**config.mk**
```make
export PLATFORM = ihp-sg13g2
export DESIGN_NAME = jk_stream_driver_flat
export DESIGN_NICKNAME = d
export VERILOG_FILES = /design/src/rtl/jk_drv_pkg.sv /design/src/rtl/jk_stream_driver_if.sv /design/src/rtl/jk_excite.sv /design/src/rtl/jk_stream_driver.sv /design/src/flat_wrapper.sv
export SDC_FILE = /design/constraint.sdc
export NUM_CORES = 1
export LEC_CHECK = 0
export BUFFER_PORTS_ARGS = -buffer_cell sg13g2_buf_2
export CAP_MARGIN = 20
export CORE_UTILIZATION = 54
export CTS_CLUSTER_SIZE = 8
export DETAILED_ROUTE_END_ITERATION = 6
export PLACE_DENSITY = 0.84
export SYNTH_ARGS = -nofsm -noshare
export SYNTH_HDL_FRONTEND = slang
export SYNTH_HIERARCHICAL = 1
export SYNTH_SLANG_ARGS = --single-unit
```
**constraint.sdc**
```tcl
create_clock -name clk -period 1.23 [get_ports clk]
set_input_delay 0.123 -clock clk [delete_from_list [all_inputs] [get_ports clk]]
set_output_delay 0.123 -clock clk [all_outputs]
set_load 0.05 [all_outputs]
```
**src/rtl/jk_drv_pkg.sv**
```systemverilog
// rtl/jk_drv_pkg.sv - shared J/K excitation codes, FSM state type and counter width
package jk_drv_pkg;

  localparam logic [1:0] JK_HOLD   = 2'b00;
  localparam logic [1:0] JK_RESET  = 2'b01;
  localparam logic [1:0] JK_SET    = 2'b10;
  localparam logic [1:0] JK_TOGGLE = 2'b11;

  localparam int MIS_CNT_W = 8;

  typedef enum logic {
    IDLE,
    SHIFT
  } state_t;

endpackage

```
**src/rtl/jk_stream_driver_if.sv**
```systemverilog
// rtl/jk_stream_driver_if.sv - valid/ready word handshake into the JK stream driver
interface jk_stream_driver_if #(
  parameter int WIDTH = 8
);

  logic             in_valid;
  logic             in_ready;
  logic [WIDTH-1:0] in_data;

  modport master (output in_valid, output in_data, input in_ready);
  modport slave  (input in_valid, input in_data, output in_ready);

endinterface

```
**src/rtl/jk_excite.sv**
```systemverilog
// rtl/jk_excite.sv - picks the {J,K} code that moves a flip-flop from q to d
module jk_excite
  import jk_drv_pkg::*;
(
  input  logic       q,
  input  logic       d,
  input  logic       first,
  input  logic       use_toggle,
  output logic [1:0] jk
);

  // The first bit of a word is always forced explicitly since q may be unknown.
  always_comb begin
    jk = JK_HOLD;
    if (first) begin
      jk = d ? JK_SET : JK_RESET;
    end else if (q != d) begin
      jk = use_toggle ? JK_TOGGLE : (d ? JK_SET : JK_RESET);
    end
  end

endmodule

```
**src/rtl/jk_stream_driver.sv**
```systemverilog
// rtl/jk_stream_driver.sv - serializes words into J/K excitation and checks the landed q
module jk_stream_driver
  import jk_drv_pkg::*;
#(
  parameter int WIDTH       = 8,
  parameter int MSB_FIRST   = 1,
  parameter int USE_TOGGLE  = 0,
  parameter int STOP_ON_ERR = 0
) (
  input  logic                 clk,
  input  logic                 rst_n,
  jk_stream_driver_if.slave    src,
  input  logic                 q_fb,
  output logic [1:0]           jk,
  output logic                 busy,
  output logic                 done,
  output logic                 err,
  input  logic                 err_clr,
  output logic [MIS_CNT_W-1:0] mis_cnt
);

  localparam int CNT_W = $clog2(WIDTH + 1);

  state_t           state, state_n;
  logic [WIDTH-1:0] sreg;
  logic [CNT_W-1:0] cnt;
  logic             exp_bit;
  logic             next_bit;
  logic             mismatch, last, abort, load, advance;
  logic             done_n;
  logic [1:0]       exc_jk, jk_n;

  // Keeps the next bit to send at a fixed end of the register.
  function automatic logic [WIDTH-1:0] shift_out(input logic [WIDTH-1:0] x);
    if (MSB_FIRST != 0) return {x[WIDTH-2:0], 1'b0};
    else                return {1'b0, x[WIDTH-1:1]};
  endfunction

  assign src.in_ready = (state == IDLE);
  assign busy         = (state == SHIFT);

  always_comb begin
    next_bit = 1'b0;
    if (state == IDLE) next_bit = (MSB_FIRST != 0) ? src.in_data[WIDTH-1] : src.in_data[0];
    else               next_bit = (MSB_FIRST != 0) ? sreg[WIDTH-1] : sreg[0];
  end

  jk_excite u_excite (
    .q          (q_fb),
    .d          (next_bit),
    .first      (state == IDLE),
    .use_toggle (USE_TOGGLE != 0),
    .jk         (exc_jk)
  );

  always_comb begin
    state_n  = state;
    jk_n     = JK_HOLD;
    done_n   = 1'b0;
    load     = 1'b0;
    advance  = 1'b0;
    mismatch = (state == SHIFT) && (q_fb != exp_bit);
    last     = (cnt == CNT_W'(WIDTH));
    abort    = mismatch && (STOP_ON_ERR != 0);
    case (state)
      IDLE: begin
        if (src.in_valid) begin
          state_n = SHIFT;
          jk_n    = exc_jk;
          load    = 1'b1;
        end
      end
      SHIFT: begin
        if (last || abort) begin
          state_n = IDLE;
          done_n  = 1'b1;
        end else begin
          jk_n    = exc_jk;
          advance = 1'b1;
        end
      end
      default: state_n = IDLE;
    endcase
  end

  always_ff @(posedge clk or negedge rst_n) begin
    if (!rst_n) begin
      state   <= IDLE;
      jk      <= JK_HOLD;
      done    <= 1'b0;
      err     <= 1'b0;
      mis_cnt <= '0;
      cnt     <= '0;
      sreg    <= '0;
      exp_bit <= 1'b0;
    end else begin
      state <= state_n;
      jk    <= jk_n;
      done  <= done_n;
      if (load) begin
        sreg    <= shift_out(src.in_data);
        cnt     <= CNT_W'(1);
        exp_bit <= next_bit;
      end else if (advance) begin
        sreg    <= shift_out(sreg);
        cnt     <= cnt + CNT_W'(1);
        exp_bit <= next_bit;
      end
      // A mismatch on the clearing edge is kept so it is never lost.
      if (err_clr) begin
        err     <= mismatch;
        mis_cnt <= mismatch ? MIS_CNT_W'(1) : '0;
      end else if (mismatch) begin
        err <= 1'b1;
        if (mis_cnt != '1) mis_cnt <= mis_cnt + MIS_CNT_W'(1);
      end
    end
  end

endmodule

```
**src/flat_wrapper.sv**
```systemverilog
// flat-port wrapper written by rule: the top's interface ports become plain ports
module jk_stream_driver_flat import jk_drv_pkg::*;
#(
  parameter int WIDTH       = 8,
  parameter int MSB_FIRST   = 1,
  parameter int USE_TOGGLE  = 0,
  parameter int STOP_ON_ERR = 0
)
  (clk, rst_n, q_fb, jk, busy, done, err, err_clr, mis_cnt, src_in_valid, src_in_data, src_in_ready);
  jk_stream_driver_if #(.WIDTH(WIDTH)) src_i ();
  input  logic clk;
  input  logic rst_n;
  input  logic q_fb;
  output logic [1:0] jk;
  output logic busy;
  output logic done;
  output logic err;
  input  logic err_clr;
  output logic [MIS_CNT_W-1:0] mis_cnt;
  input wire logic [$bits(src_i.in_valid)-1:0] src_in_valid;
  input wire logic [$bits(src_i.in_data)-1:0] src_in_data;
  output wire logic [$bits(src_i.in_ready)-1:0] src_in_ready;
  assign src_i.in_valid = src_in_valid;
  assign src_i.in_data = src_in_data;
  assign src_in_ready = src_i.in_ready;
  jk_stream_driver #(.WIDTH(WIDTH), .MSB_FIRST(MSB_FIRST), .USE_TOGGLE(USE_TOGGLE), .STOP_ON_ERR(STOP_ON_ERR)) u_core (.clk(clk), .rst_n(rst_n), .src(src_i), .q_fb(q_fb), .jk(jk), .busy(busy), .done(done), .err(err), .err_clr(err_clr), .mis_cnt(mis_cnt));
endmodule
```
Yosys cells after proc, flatten, opt, wreduce, memory -nomap -nowiden
Index checks and enable logic that the tools add are counted.

Mux-type cells: 26. Add/sub/neg operators: 2. Eq/ne operators: 4. Reductions and logical operators: 5. Bitwise gates (word level): 1.

Operators with widths (count): $mux 8 (5); $mux 1 (12); $mux 2 (5); $add 8x1->8 const B (1); $mux 4 (2); $ne 8x8->1 const B (1); $reduce_bool 2->1 (3); $add 4x1->4 const B (1); $eq 4x4->1 const B (1); $pmux 2 s2 (1); $ne 1x1->1 (2); $pmux 1 s2 (1); $reduce_and 2->1 (1); $logic_and 1x1->1 (1); $not 1->1 (1).

Output and inout bits: 14. Register bits: 26. Input port bits: 13.

Logic depth before layout (Yosys ltp)
Gate-level depths: netlist (run 1).

Depth in word-level cells: 6. Depth in mapped cells: 6.

Hierarchy
The synthesis (run 1) kept the hierarchy.

Modules (own cells, without submodules): jk_stream_driver (area each 2195.4 sq um, times used 1, cells each 112); jk_excite (area each 79.8 sq um, times used 1, cells each 7).

Worst setup path before layout (run 1)
OpenSTA, ideal clock, no wires.

Kind: reg2reg. Start: reg u_core.state (netlist: u_core/busy). End: reg u_core.mis_cnt[6]. Arrival: 1.086 ns. Setup time: 0.139 ns. Slack: 0.005 ns. Required time: 1.091 ns. Period minus slack after synthesis: 1.225 ns. Cell stages (with the launch flop): 5. Cells stage by stage: dfrbpq_1 buf_8 inv_1 or4_1 a221oi_1.

Word-level cells in the longest chain between the ends: 3.

Ends and longest elaborated chain: start, declared (RTL line jk_stream_driver.sv:24) `state_t state, state_n;`; start signal, assigned (RTL line jk_stream_driver.sv:97) `state <= state_n;`; $logic_and 1x1->1 (RTL line jk_stream_driver.sv:62) `mismatch = (state == SHIFT) && (q_fb != exp_bit);`; $reduce_bool 2->1 (no source line); $reduce_and 2->1 (no source line); end signal, assigned (RTL line jk_stream_driver.sv:112) `mis_cnt <= mismatch ? MIS_CNT_W'(1) : '0;`; end signal, assigned (RTL line jk_stream_driver.sv:115) `if (mis_cnt != '1) mis_cnt <= mis_cnt + MIS_CNT_W'(1);`; end, declared (RTL line jk_stream_driver.sv:19) `output logic [MIS_CNT_W-1:0] mis_cnt`.

Every way passes these cells. A chain may end at the register's enable or synchronous reset.

Worst setup path after layout (run 1)
Start: reg u_core.state (netlist: u_core/busy). End: reg u_core.sreg[2].

Word-level cells in the longest chain between the ends: 2. Elaborated cells on any way between the ends: 4. Classes of those cells: mux (3); reduce/logical (1).

Ends and longest elaborated chain: $mux 1 (RTL line jk_stream_driver.sv:65) `case (state)`; $mux 8 or $reduce_bool 2->1 (tied branches); end signal, assigned (RTL line jk_stream_driver.sv:101) `sreg <= shift_out(src.in_data);`; end signal, assigned (RTL line jk_stream_driver.sv:105) `sreg <= shift_out(sreg);`; end, declared (RTL line jk_stream_driver.sv:25) `logic [WIDTH-1:0] sreg;`.

Parallel ways exist; a longest one is shown, timed or not.

==> results by group, run 1 <==
Placed design
  – # port buffers: 26
  – Placed cell count: 150
  – RePlAce Congestion: 0.490
  – DP HPWL: 2.89 mm

Synthesis
  – Number of synthesized register bits: 25
  – Top-area cell type share of the netlist area: 53.8%
  – Netlist Area Pre-Place: 2280 um^2
  – Post-Synthesis Cells: 119
  – Cell variety after synth: 29
  – Mean area per synthesized cell: 19.1 um^2
  – Largest area contributor in the netlist: dfrbpq_1
  – Post-synthesis sequential area ratio: 53.8%
  – Top post-synthesis cells by area: dfrbpq_1 (54%), mux2_1 (11%), o21ai_1 (3.2%), mux2_2 (2.6%), nor2_1 (2.6%)
  – Synthesis Warnings: 5

Timing
  – Setup TNS: 0 ns
  – Crit path time final: 1.08 ns
  – Clock Skews: 0.00562 ns
  – Unrepaired setup endpoints after global routing: no
  – FMAX: 924 MHz
  – # setup viols final: 0
  – Final slew viol count: 0
  – Worst-margin pin slew: 0.342 ns
  – Final period util: 88.0%
  – Worst rel slew slack: 86.3%
  – Max-fanout violation count: 0
  – Hold Fails Final Rpt: 0

Drt
  – Routed via count: 921
  – Vias/cell: 5.83
  – Residual DRC count: 0
  – Wire length per cell: 22.7 um
  – DRT Pass-1 Iters: 4
  – Drt initial violations: 48
  – Routed Antenna Nets: 0
  – Final wirelength: 3.58 mm

Critical path
  – Critical path arrival: 1.18 ns
  – FF-to-FF Start: u_core/busy
  – Critical Path Source Type: flip-flop
  – Top Family by Delay on Critical Path: simple AND/OR/NAND/NOR gates
  – Crit path from: u_core/busy
  – Slowest CP cell: dfrbpq_1
  – Worst path cell trace: nor2_1, nor2_2, buf_1, mux2_1
  – CP peak stage delay: 0.28 ns
  – Max FO, Critical Path: 8
  – Crit Path Class: flip-flop to flip-flop
  – Critical path required time: 1.33 ns
  – Worst Path Buf+Inv: 1
  – Crit. End Element: flip-flop

CTS
  – Post-CTS sizing: 0
  – Sink Count: 25
  – H-tree depth: 2
  – Longest Clk Path Bufs: 2
  – CTS clk-pin slew, worst paths: 0.07 ns
  – CTS Root Cell: buf_2
  – Clock buffer count from CTS: 5
  – Post-CTS Repair Setup Buffers: 0
  – Cts hold-fix bufs: 0
  – CTS tree: done
  – Worst-Skew Late Latency: 0.21 ns

Worst hold path
  – Hold path startpoint: err_clr
  – Hold/Removal Path Class: primary input to flip-flop

Layout
  – Fin cells: 158
  – P&R area growth vs syn: 13.2%
  – Nets: 170
  – Share of cells above drive strength 1: 24.7%
  – Diode count: 0

Global routing
  – Gr usage total: 5.42%
  – Number of global-route vias before repair: 927
  – First-pass GRT wire length: 5.58 mm
  – Initial antenna violation count: 0
  – GRT Residual Overflow: 0
  – Largest net degree at the start of global routing: 9

Die
  – Tap cells: 0
  – Row count: 16
  – Die width: 99.9 um
  – Core ar.: 3890 um^2
  – DIE HEIGHT: 99.9 um
  – DIE AREA: 9980 um^2
  – IO Count: 27
  – Starting density of the core: 58.5%

Power and ir drop
  – Max IR drop VDD: 5.30 mV
  – PD cells: 1010 nW/um^2
  – Pleak: 95.5 nW

Job
  – Max Cap Violations: 0

Run status
  – Status: completed
kinds of logic (layout without fill, tap and decap cells):
family                 Yosys count  after routing  share of synthesized area [%]
AND/OR/NAND/NOR                 45             45                           18.7
flip-flops                      25             25                           53.8
multiplexers                    17             17                           13.8
AO/OA/AOI/OAI                   16             16                           6.70
buffers and inverters           12             50                           4.71
XOR/XNOR                         3              3                           1.91
other                            1              2                          0.319
flip-flops by register name, summed over array words and instances (netlist names):
name            count
u_core/busy         1
u_core/cnt          4
u_core/done         1
u_core/err          1
u_core/exp_bit      1
u_core/jk           2
u_core/mis_cnt      8
u_core/sreg         7
synth_stat cells:
library cell and instances:
nand2_1 7, nor3_2 1, mux2_2 3, and2_1 5, a22oi_1 1, xnor2_1 1, buf_2 1, nand3_1 2
and3_1 1, nor4_2 1, inv_1 8, buf_8 2, nand2b_1 4, nor2_1 8, buf_1 1, or4_1 1
o21ai_1 8, xor2_1 2, tielo 1, dfrbpq_1 25, nor2b_2 1, a21oi_1 6, nor2_2 1, mux2_1 14
nor3_1 6, nor2b_1 3, nand4_1 3, nand2b_2 1, a221oi_1 1
routing by layer:
layer / up-vias / wire length, um / track usage (%)
Metal5: - / 0 / 0
Metal4: 0 / 80 / 0
Metal3: 17 / 1590 / 8.48
Metal2: 404 / 1920 / 13.9
Metal1: 500 / - / -
report_power, final:
group | switching [W] | internal [W] | total (W)
registers | 0.000118 | 0.00142 | 0.00153
logic | 0.000442 | 0.000373 | 0.000815
clock network | 0.000166 | 0.0000888 | 0.000254
final cells by class:
cell class	count	area (um^2)
timing repair buffer	34	294
clock inverter	3	16.3
fill	193	1320
tie	2	14.5
multi-input combinational	81	936
sequential	25	1220
inverter	8	43.5
clock buffer	5	45.4
layout by cell type, fill, tap and decap left out, drive strengths merged:
master and n:
a21oi 6, a221oi 1, a22oi 1, and2 5, and3 1, buf 39, dfrbpq 25, inv 11
mux2 17, nand2 7, nand2b 5, nand3 2, nand4 3, nor2 9, nor2b 4, nor3 7
nor4 1, o21ai 8, or4 1, tielo 2, xnor2 1, xor2 2
worst paths after layout:
kind                                          end  cells after the start  slack [ns]
worst min-delay path            u_core/mis_cnt[1]                      2        0.04
worst max register to register     u_core/sreg[2]                      4        0.15
max in group asynchronous          u_core/sreg[3]                      2        0.81
min in group asynchronous          u_core/sreg[4]                      1        0.14
worst min register to register         u_core/err                      2        0.30
worst max-delay path               u_core/sreg[2]                      4        0.15
through the flow:
stage	hold WS, ns	instance area [um^2]	util, %	power, W	setup slack, ns
global route	0.0144	2570	66.2	0.00272	0.0225
global placement	0.270	2510	64.6	0.00235	0.234
floorplan	0.219	2280	-	0.00222	0.00481
detailed placement	0.271	2510	64.6	0.00238	0.168
finish	0.0430	2570	66.2	0.00260	0.148
CTS	0.0404	2570	66.2	0.00261	0.140
No activity file was read; power rests on OpenSTA's default activity.
==> inputs of run 2 (changes only) <==
Settings changed: ABC_AREA set to 1, CORE_UTILIZATION 54 to 40, PLACE_DENSITY 0.84 to 0.66.
==> run 2 against run 1 <==
Sequential share of layout area fell by 1.6 points. Fmax decreased by 2.7%. Final area is 3.7% higher. Cell count is 25% higher. Combinational power is 8.3% higher. Die area up 22%. Sequential cell count unchanged. Power grew 7.7%. Synthesized area is 0.72% lower. Critical path depth grew 3. Via count grew 21%. Count of clock-buffer cells in the layout did not move. Highest routed layer unchanged.
==> results by group, run 2 <==
Run status
  – Status: completed

Layout
  – Cell area after layout: 2670 um^2 (+3.7%)
  – Nets: 210 (+24%)
  – Max FFs per register: 8 (unchanged)
  – P&R area growth vs syn: 18.2%
  – Leading cell type in the layout, fill and taps excluded: buf_2
  – Diode count: 0 (unchanged)
  – Largest regs: u_core/mis_cnt x8, u_core/sreg x7, u_core/cnt x4
  – Core Util, Final: 49.7% (-17 points)
  – Most flops, register: u_core/mis_cnt
  – Most frequent cells in the layout: buf_2 (28), nand2_1 (27), dfrbpq_1 (24), inv_1 (23), nor2_1 (16)
  – Share of cells above drive strength 1: 20.2% (-4.5 points)

Power and ir drop
  – Pleak: 180 nW (+89%)
  – PD cells: 1050 nW/um^2 (+3.8%)
  – Max IR drop VDD: 11.5 mV (+120%)
  – Pwr Total: 0.00280 W (+7.7%)

Critical path
  – Worst R2R Setup Slack: 0.12 ns (-0.03 ns)
  – Critical path arrival: 1.19 ns (about the same)
  – CP peak stage delay: 0.23 ns (-0.05 ns)
  – Critical Path Most Common Cell: nand3_1
  – Crit Path Class: flip-flop to flip-flop
  – R2R Path End: u_core/mis_cnt[5]
  – FF-to-FF Start: u_core/mis_cnt[1]
  – Crit path from: u_core/mis_cnt[1]
  – Critical path required time: 1.31 ns (-0.02 ns)
  – R2R depth: 7 (+3)
  – Top Family by Delay on Critical Path: simple AND/OR/NAND/NOR gates
  – Crit. End Element: flip-flop
  – Levels on crit path: 7 (+3)
  – Slowest CP cell: dfrbpq_1
  – Max FO, Critical Path: 6 (-2)
  – Crit path to: u_core/mis_cnt[5]
  – Critical Path Source Type: flip-flop
  – Worst path cell trace: nand3_1, nor3_2, nand4_1, nand2_2, buf_1, nand3_1, nand2_1
  – Worst Path Buf+Inv: 1 (unchanged)

Placed design
  – Area post-placement: 2540 um^2 (+1.2%)
  – # port buffers: 26 (unchanged)
  – DP HPWL: 3.05 mm (+5.7%)
  – RePlAce Congestion: 0.473 (-3.4%)

Timing
  – Worst-margin pin slew: 0.223 ns (-0.119 ns)
  – Unrepaired setup endpoints after global routing: no
  – Crit path time final: 1.11 ns (+0.0295 ns)
  – Max-fanout violation count: 0 (unchanged)
  – Final period util: 90.4% (+2.4 points)
  – # setup viols final: 0 (unchanged)
  – Clock Skews: 0.00237 ns (-0.00325 ns)
  – Worst rel slew slack: 91.1% (+4.7 points)
  – Final slew viol count: 0 (unchanged)
  – FMAX: 900 MHz (-2.7%)
  – Worst hold slack: 0.116 ns (+0.0733 ns)
  – Hold Fails Final Rpt: 0 (unchanged)
  – Setup TNS: 0 ns (unchanged)

Global routing
  – Initial antenna violation count: 0 (unchanged)
  – First-pass GRT wire length: 6.46 mm (+16%)
  – Gr usage total: 4.73% (-0.69 points)
  – Largest net degree at the start of global routing: 9 (unchanged)
  – GRT Residual Overflow: 0 (unchanged)
  – Number of global-route vias before repair: 1060 (+14%)

Drt
  – Vias/cell: 5.64 (-3.2%)
  – Routed Antenna Nets: 0 (unchanged)
  – Residual DRC count: 0 (unchanged)
  – Routed via count: 1117 (+21%)
  – DRT Pass-1 Iters: 4 (unchanged)
  – Metal2 WL: 2.12 mm (+10%)
  – Metal4 routed WL: 66 um (-18%)
  – Drt initial violations: 67 (+40%)
  – Top layer in use: Metal4
  – Final wirelength: 3.88 mm (+8.3%)
  – Wire length per cell: 19.6 um (-14%)
  – Metal3 Wirelength: 1.70 mm (+7.1%)

Synthesis
  – Number of synthesized register bits: 25 (unchanged)
  – Commonest cells post-synth: nand2_1 (27), dfrbpq_1 (25), inv_1 (21)
  – Post-synthesis sequential area ratio: 54.2% (+0.39 points)
  – Most frequent cell after synthesis: nand2_1
  – Cell variety after synth: 20 (-31%)
  – Largest area contributor in the netlist: dfrbpq_1
  – Mean area per synthesized cell: 14.8 um^2 (-23%)
  – Top-area cell type share of the netlist area: 54.2% (+0.39 points)
  – Synthesis Warnings: 5 (unchanged)
  – Top post-synthesis cells by area: dfrbpq_1 (54%), nand2_1 (8.7%), a21oi_1 (5.2%), nor2_1 (5.1%), inv_1 (5.1%)
  – Post-Synthesis Cells: 153 (+29%)
  – Most used DFF post-synth: dfrbpq_1
  – Netlist Area Pre-Place: 2260 um^2 (-0.72%)

CTS
  – CTS Root Cell: buf_4
  – Clock buffer count from CTS: 5 (unchanged)
  – H-tree depth: 2 (unchanged)
  – Sink Count: 25 (unchanged)
  – Worst-Skew Late Latency: 0.19 ns (-0.02 ns)
  – Cts hold-fix bufs: 0 (unchanged)
  – Longest Clk Path Bufs: 2 (unchanged)
  – CTS tree: done
  – CTS clk-pin slew, worst paths: 0.05 ns (-0.02 ns)

Die
  – Row count: 19 (+3)
  – DIE AREA: 12100 um^2 (+22%)
  – Die width: 110 um (+10%)
  – DIE HEIGHT: 110 um (+10%)
  – Core ar.: 5380 um^2 (+38%)
  – IO Count: 27 (unchanged)
  – Starting density of the core: 42.0% (-16 points)
  – Tap cells: 0 (unchanged)

Worst hold path
  – Hold/Removal Path Class: primary input to flip-flop

Job
  – Max Cap Violations: 0 (unchanged)
==> run 2: cell types whose count changed in the layout (fill, tap and decap cells not counted), sizes merged, moves of 7 or more <==
cell	before	now
mux2	17	1
a21oi	6	13
nor2	9	16
nand3	2	9
inv	11	26
nand2	7	29
==> run 2: routing by layer <==
metal | up-vias | track usage [%]
Metal5 | - | 0
Metal3 | 17 | 7.22
Metal4 | 0 | 0
Metal2 | 503 | 12.4
Metal1 | 597 | -
==> run 2: power by group <==
| part | internal [W] | total, W | switching [W] |
|---|---|---|---|
| registers | 0.00147 | 0.00159 | 0.000119 |
| logic | 0.000318 | 0.000883 | 0.000565 |
| clock network | 0.000158 | 0.000333 | 0.000175 |
| total | 0.00194 | 0.00280 | 0.000859 |
==> run 2: layout make-up <==
class | instances | area [um^2]
Timing Repair Buffer | 40 | 341
Tie cell | 2 | 14.5
Clock inverter | 3 | 16.3
Clock buffer | 5 | 72.6
Inverter | 23 | 131
Fill cell | 327 | 2710
Sequential cell | 25 | 1230
Multi-Input combinational cell | 100 | 869
==> run 2: worst min-delay path by stage <==
| stage | start | end | slack (ns) | cells after the start |
|---|---|---|---|---|
| 3_3_place_gp | u_core/sreg[3] | u_core/sreg[3] | 0.28 | 2 |
| 6_report | src_in_data[0] | u_core/sreg[1] | 0.12 | 3 |
| 5_1_grt | src_in_data[0] | u_core/sreg[1] | 0.12 | 3 |
| 2_1_floorplan | rst_n | u_core/busy | 0.22 | 0 |
| 3_5_place_dp | u_core/sreg[5] | u_core/sreg[5] | 0.28 | 2 |
| 4_1_cts | src_in_data[0] | u_core/sreg[1] | 0.11 | 3 |
==> run 2: cells by family after synthesis <==
| family | after synthesis | share of synthesized area (%) |
|---|---|---|
| xor gates and xnor gates | 1 | 0.643 |
| DFF | 25 | 54.2 |
| buffers and inverters | 27 | 6.99 |
| and+or+nand+nor | 72 | 26.4 |
| other | 1 | 0.321 |
| AOI/OAI and AO/OA | 26 | 10.6 |
| muxes | 1 | 0.803 |
==> run 2: metrics by stage <==
stage	setup WS (ns)	cells
global route	0.000293	198
global placement	0.186	185
finish	0.118	198
floorplan	0.0668	154
detailed placement	0.0927	185
CTS	0.0839	193
==> run 2: tightest hold or removal path, cell delays in order <==
cell     delay (ns)
buf_2          0.06
inv_1          0.03
o21ai_1        0.06
==> run 2: what timing repair did <==
action / in CTS / in global routing
setup endpoints to repair: 0 / 6
setup buffers: 0 / 5
gates resized for setup: 0 / 1
==> inputs of run 3 (changes only) <==
Settings changed: CAP_MARGIN 20 to unset, CTS_BUF_LIST set to sg13g2_buf_8.
==> run 3 against run 2 <==
Combinational power up 2%. Sequential share of layout area down 0.83 points. Worst hold slack better by 0.051 ns. Fmax down 0.37%. Die area unchanged. Register-to-register slack about the same. Routed wire length up 1.5%.
==> results by group, run 3 (synthesized netlist as in run 2, its figures left out) <==
Run status
  – Status: completed

Die
  – DIE HEIGHT: 110 um (unchanged)
  – Die width: 110 um (unchanged)
  – Starting density of the core: 42.0% (unchanged)
  – Row count: 19 (unchanged)
  – Core ar.: 5380 um^2 (unchanged)
  – Tap cells: 0 (unchanged)
  – IO Count: 27 (unchanged)
  – DIE AREA: 12100 um^2 (unchanged)

Global routing
  – Number of global-route vias before repair: 1059 (-0.094%)
  – Metal3 GRT Util: 7.13% (-0.088 points)
  – GRT Residual Overflow: 0 (unchanged)
  – Metal2 GRT Util: 12.7% (+0.28 points)
  – Initial antenna violation count: 0 (unchanged)
  – Gr usage total: 4.77% (+0.034 points)
  – Largest net degree at the start of global routing: 9 (unchanged)
  – First-pass GRT wire length: 6.46 mm (unchanged)
  – Metal4 Resource Use GR: 0% (unchanged)
  – Most Used Layer, Global Route: Metal2

Drt
  – Final wirelength: 3.94 mm (+1.5%)
  – Vias/cell: 5.66 (+0.39%)
  – Wire length per cell: 20.1 um (+2.6%)
  – Residual DRC count: 0 (unchanged)
  – Routed via count: 1110 (-0.63%)
  – DRT Pass-1 Iters: 4 (unchanged)
  – Metal2 WL: 2.19 mm (+3.3%)
  – Metal3 Wirelength: 1.70 mm (-0.12%)
  – Routed Antenna Nets: 0 (unchanged)
  – Drt initial violations: 61 (-9.0%)
  – Metal4 routed WL: 57 um (-14%)

Layout
  – Largest regs: u_core/mis_cnt x8, u_core/sreg x7, u_core/cnt x4
  – Leading cell type in the layout, fill and taps excluded: buf_2
  – Multi-input logic area: 869 um^2 (unchanged)
  – Share of cells above drive strength 1: 20.4% (+0.21 points)
  – Most flops, register: u_core/mis_cnt
  – Max FFs per register: 8 (unchanged)
  – Most frequent cells in the layout: buf_2 (28), nand2_1 (27), dfrbpq_1 (25), inv_1 (23), nor2_1 (16)
  – Diode count: 0 (unchanged)
  – FILL cells: 329 (+0.61%)
  – P&R area growth vs syn: 20.2%
  – Nets: 208 (-0.95%)
  – Register Area: 1220 um^2 (-0.15%)
  – Core Util, Final: 50.5% (+0.84 points)

Worst hold path
  – Hold/Removal Path Class: primary input to flip-flop
  – Hold Path Sink: u_core/sreg[1]
  – Hold path cells: 3 (unchanged)
  – Hold path startpoint: src_in_data[0]

Power and ir drop
  – Pleak: 178 nW (-1.5%)
  – Max IR drop VDD: 11.7 mV (+1.6%)
  – Pwr Total: 0.00300 W (+7.0%)
  – PD cells: 1100 nW/um^2 (+5.2%)

CTS
  – CTS tree: done
  – CTS Root Cell: buf_8
  – Clock buffer count from CTS: 5 (unchanged)
  – H-tree depth: 2 (unchanged)
  – Cts hold-fix bufs: 0 (unchanged)
  – Worst-Skew Late Latency: 0.14 ns (-0.05 ns)
  – Longest Clk Path Bufs: 2 (unchanged)
  – CTS clk-pin slew, worst paths: 0.03 ns (-0.02 ns)
  – Sink Count: 25 (unchanged)

Timing
  – Worst-margin pin slew: 0.224 ns (+0.000820 ns)
  – Crit path time final: 1.12 ns (+0.00410 ns)
  – Worst hold slack: 0.168 ns (+0.0514 ns)
  – Hold Fails Final Rpt: 0 (unchanged)
  – FMAX: 896 MHz (-0.37%)
  – # setup viols final: 0 (unchanged)
  – Max-fanout violation count: 0 (unchanged)
  – Worst rel slew slack: 91.1% (about the same)
  – Clock Skews: 0.00143 ns (-0.000938 ns)
  – Final period util: 90.7% (+0.33 points)
  – Final slew viol count: 0 (unchanged)
  – Unrepaired setup endpoints after global routing: no
  – Setup TNS: 0 ns (unchanged)

Critical path
  – Slowest CP cell: dfrbpq_1
  – R2R depth: 7 (unchanged)
  – Critical Path Source Type: flip-flop
  – R2R Path End: u_core/mis_cnt[1]
  – CP peak stage delay: 0.23 ns (about the same)
  – Worst path cell trace: nand3_1, nor3_2, nand4_1, nand2_2, buf_8, nand3_1, nand2_1
  – Crit. End Element: flip-flop
  – Top Family by Delay on Critical Path: simple AND/OR/NAND/NOR gates
  – FF-to-FF Start: u_core/mis_cnt[0]
  – Crit Path Class: flip-flop to flip-flop
  – Critical path required time: 1.26 ns (-0.05 ns)
  – Critical Path Most Common Cell: nand3_1
  – Max FO, Critical Path: 6 (unchanged)
  – Critical path arrival: 1.14 ns (-0.05 ns)
  – Worst Path Buf+Inv: 1 (unchanged)
  – Worst R2R Setup Slack: 0.11 ns (about the same)

Placed design
  – DP HPWL: 3.05 mm (unchanged)
  – # port buffers: 26 (unchanged)
  – RePlAce Congestion: 0.473 (unchanged)

Job
  – Max Cap Violations: 0 (unchanged)
## run 3: cell types whose count changed in the layout (fill, tap and decap cells not counted), sizes merged
| cell | change |
|---|---|
| buf | -2 |
## run 3: worst max-delay path by stage
stage,start,endpoint,slack (ns),depth (start not counted)
4_1_cts,u_core/mis_cnt[0],u_core/mis_cnt[3],0.09,7
5_1_grt,u_core/mis_cnt[0],u_core/mis_cnt[3],0.01,7
3_3_place_gp,u_core/mis_cnt[0],u_core/mis_cnt[6],0.19,7
6_report,u_core/mis_cnt[0],u_core/mis_cnt[1],0.11,7
2_1_floorplan,u_core/mis_cnt[0],u_core/mis_cnt[5],0.07,7
3_5_place_dp,u_core/mis_cnt[0],u_core/mis_cnt[3],0.09,7
## run 3: repair_timing
action,CTS,global route
setup buffers,0,3
endpoints found under the setup margin,0,6
gates resized for setup,0,0
## run 3: metrics by stage
stage,worst slack [ns],instance area (um^2),cells
after detailed placement,0.0927,2540,185
after floorplan,0.0668,2270,154
after global placement,0.186,2540,185
after global routing,0.0116,2720,196
after CTS,0.0881,2680,193
final,0.114,2720,196
## run 3: layer usage
metal / up-vias / share of wire [%]
Metal5: - / 0
Metal4: 0 / 1.4
Metal3: 18 / 43
Metal2: 497 / 55
Metal1: 595 / -
## run 3: tightest hold or removal path: stages
cell     delay, ns
buf_2         0.06
inv_1         0.03
o21ai_1       0.06
## run 3: cell type report
| type | count | area share, % |
|---|---|---|
| Clock buffer | 5 | 4.34 |
| Multi-Input combinational cell | 100 | 32.0 |
| Tie cell | 2 | 0.534 |
| Sequential cell | 25 | 45.1 |
| Timing Repair Buffer | 38 | 12.6 |
| Inverter | 23 | 4.81 |
| Clock inverter | 3 | 0.601 |
## run 3: where the power goes
part	internal, W	switching (W)	total (W)
clock	0.000308	0.000205	0.000512
sequential	0.00147	0.000119	0.00159
combinational	0.000334	0.000565	0.000899
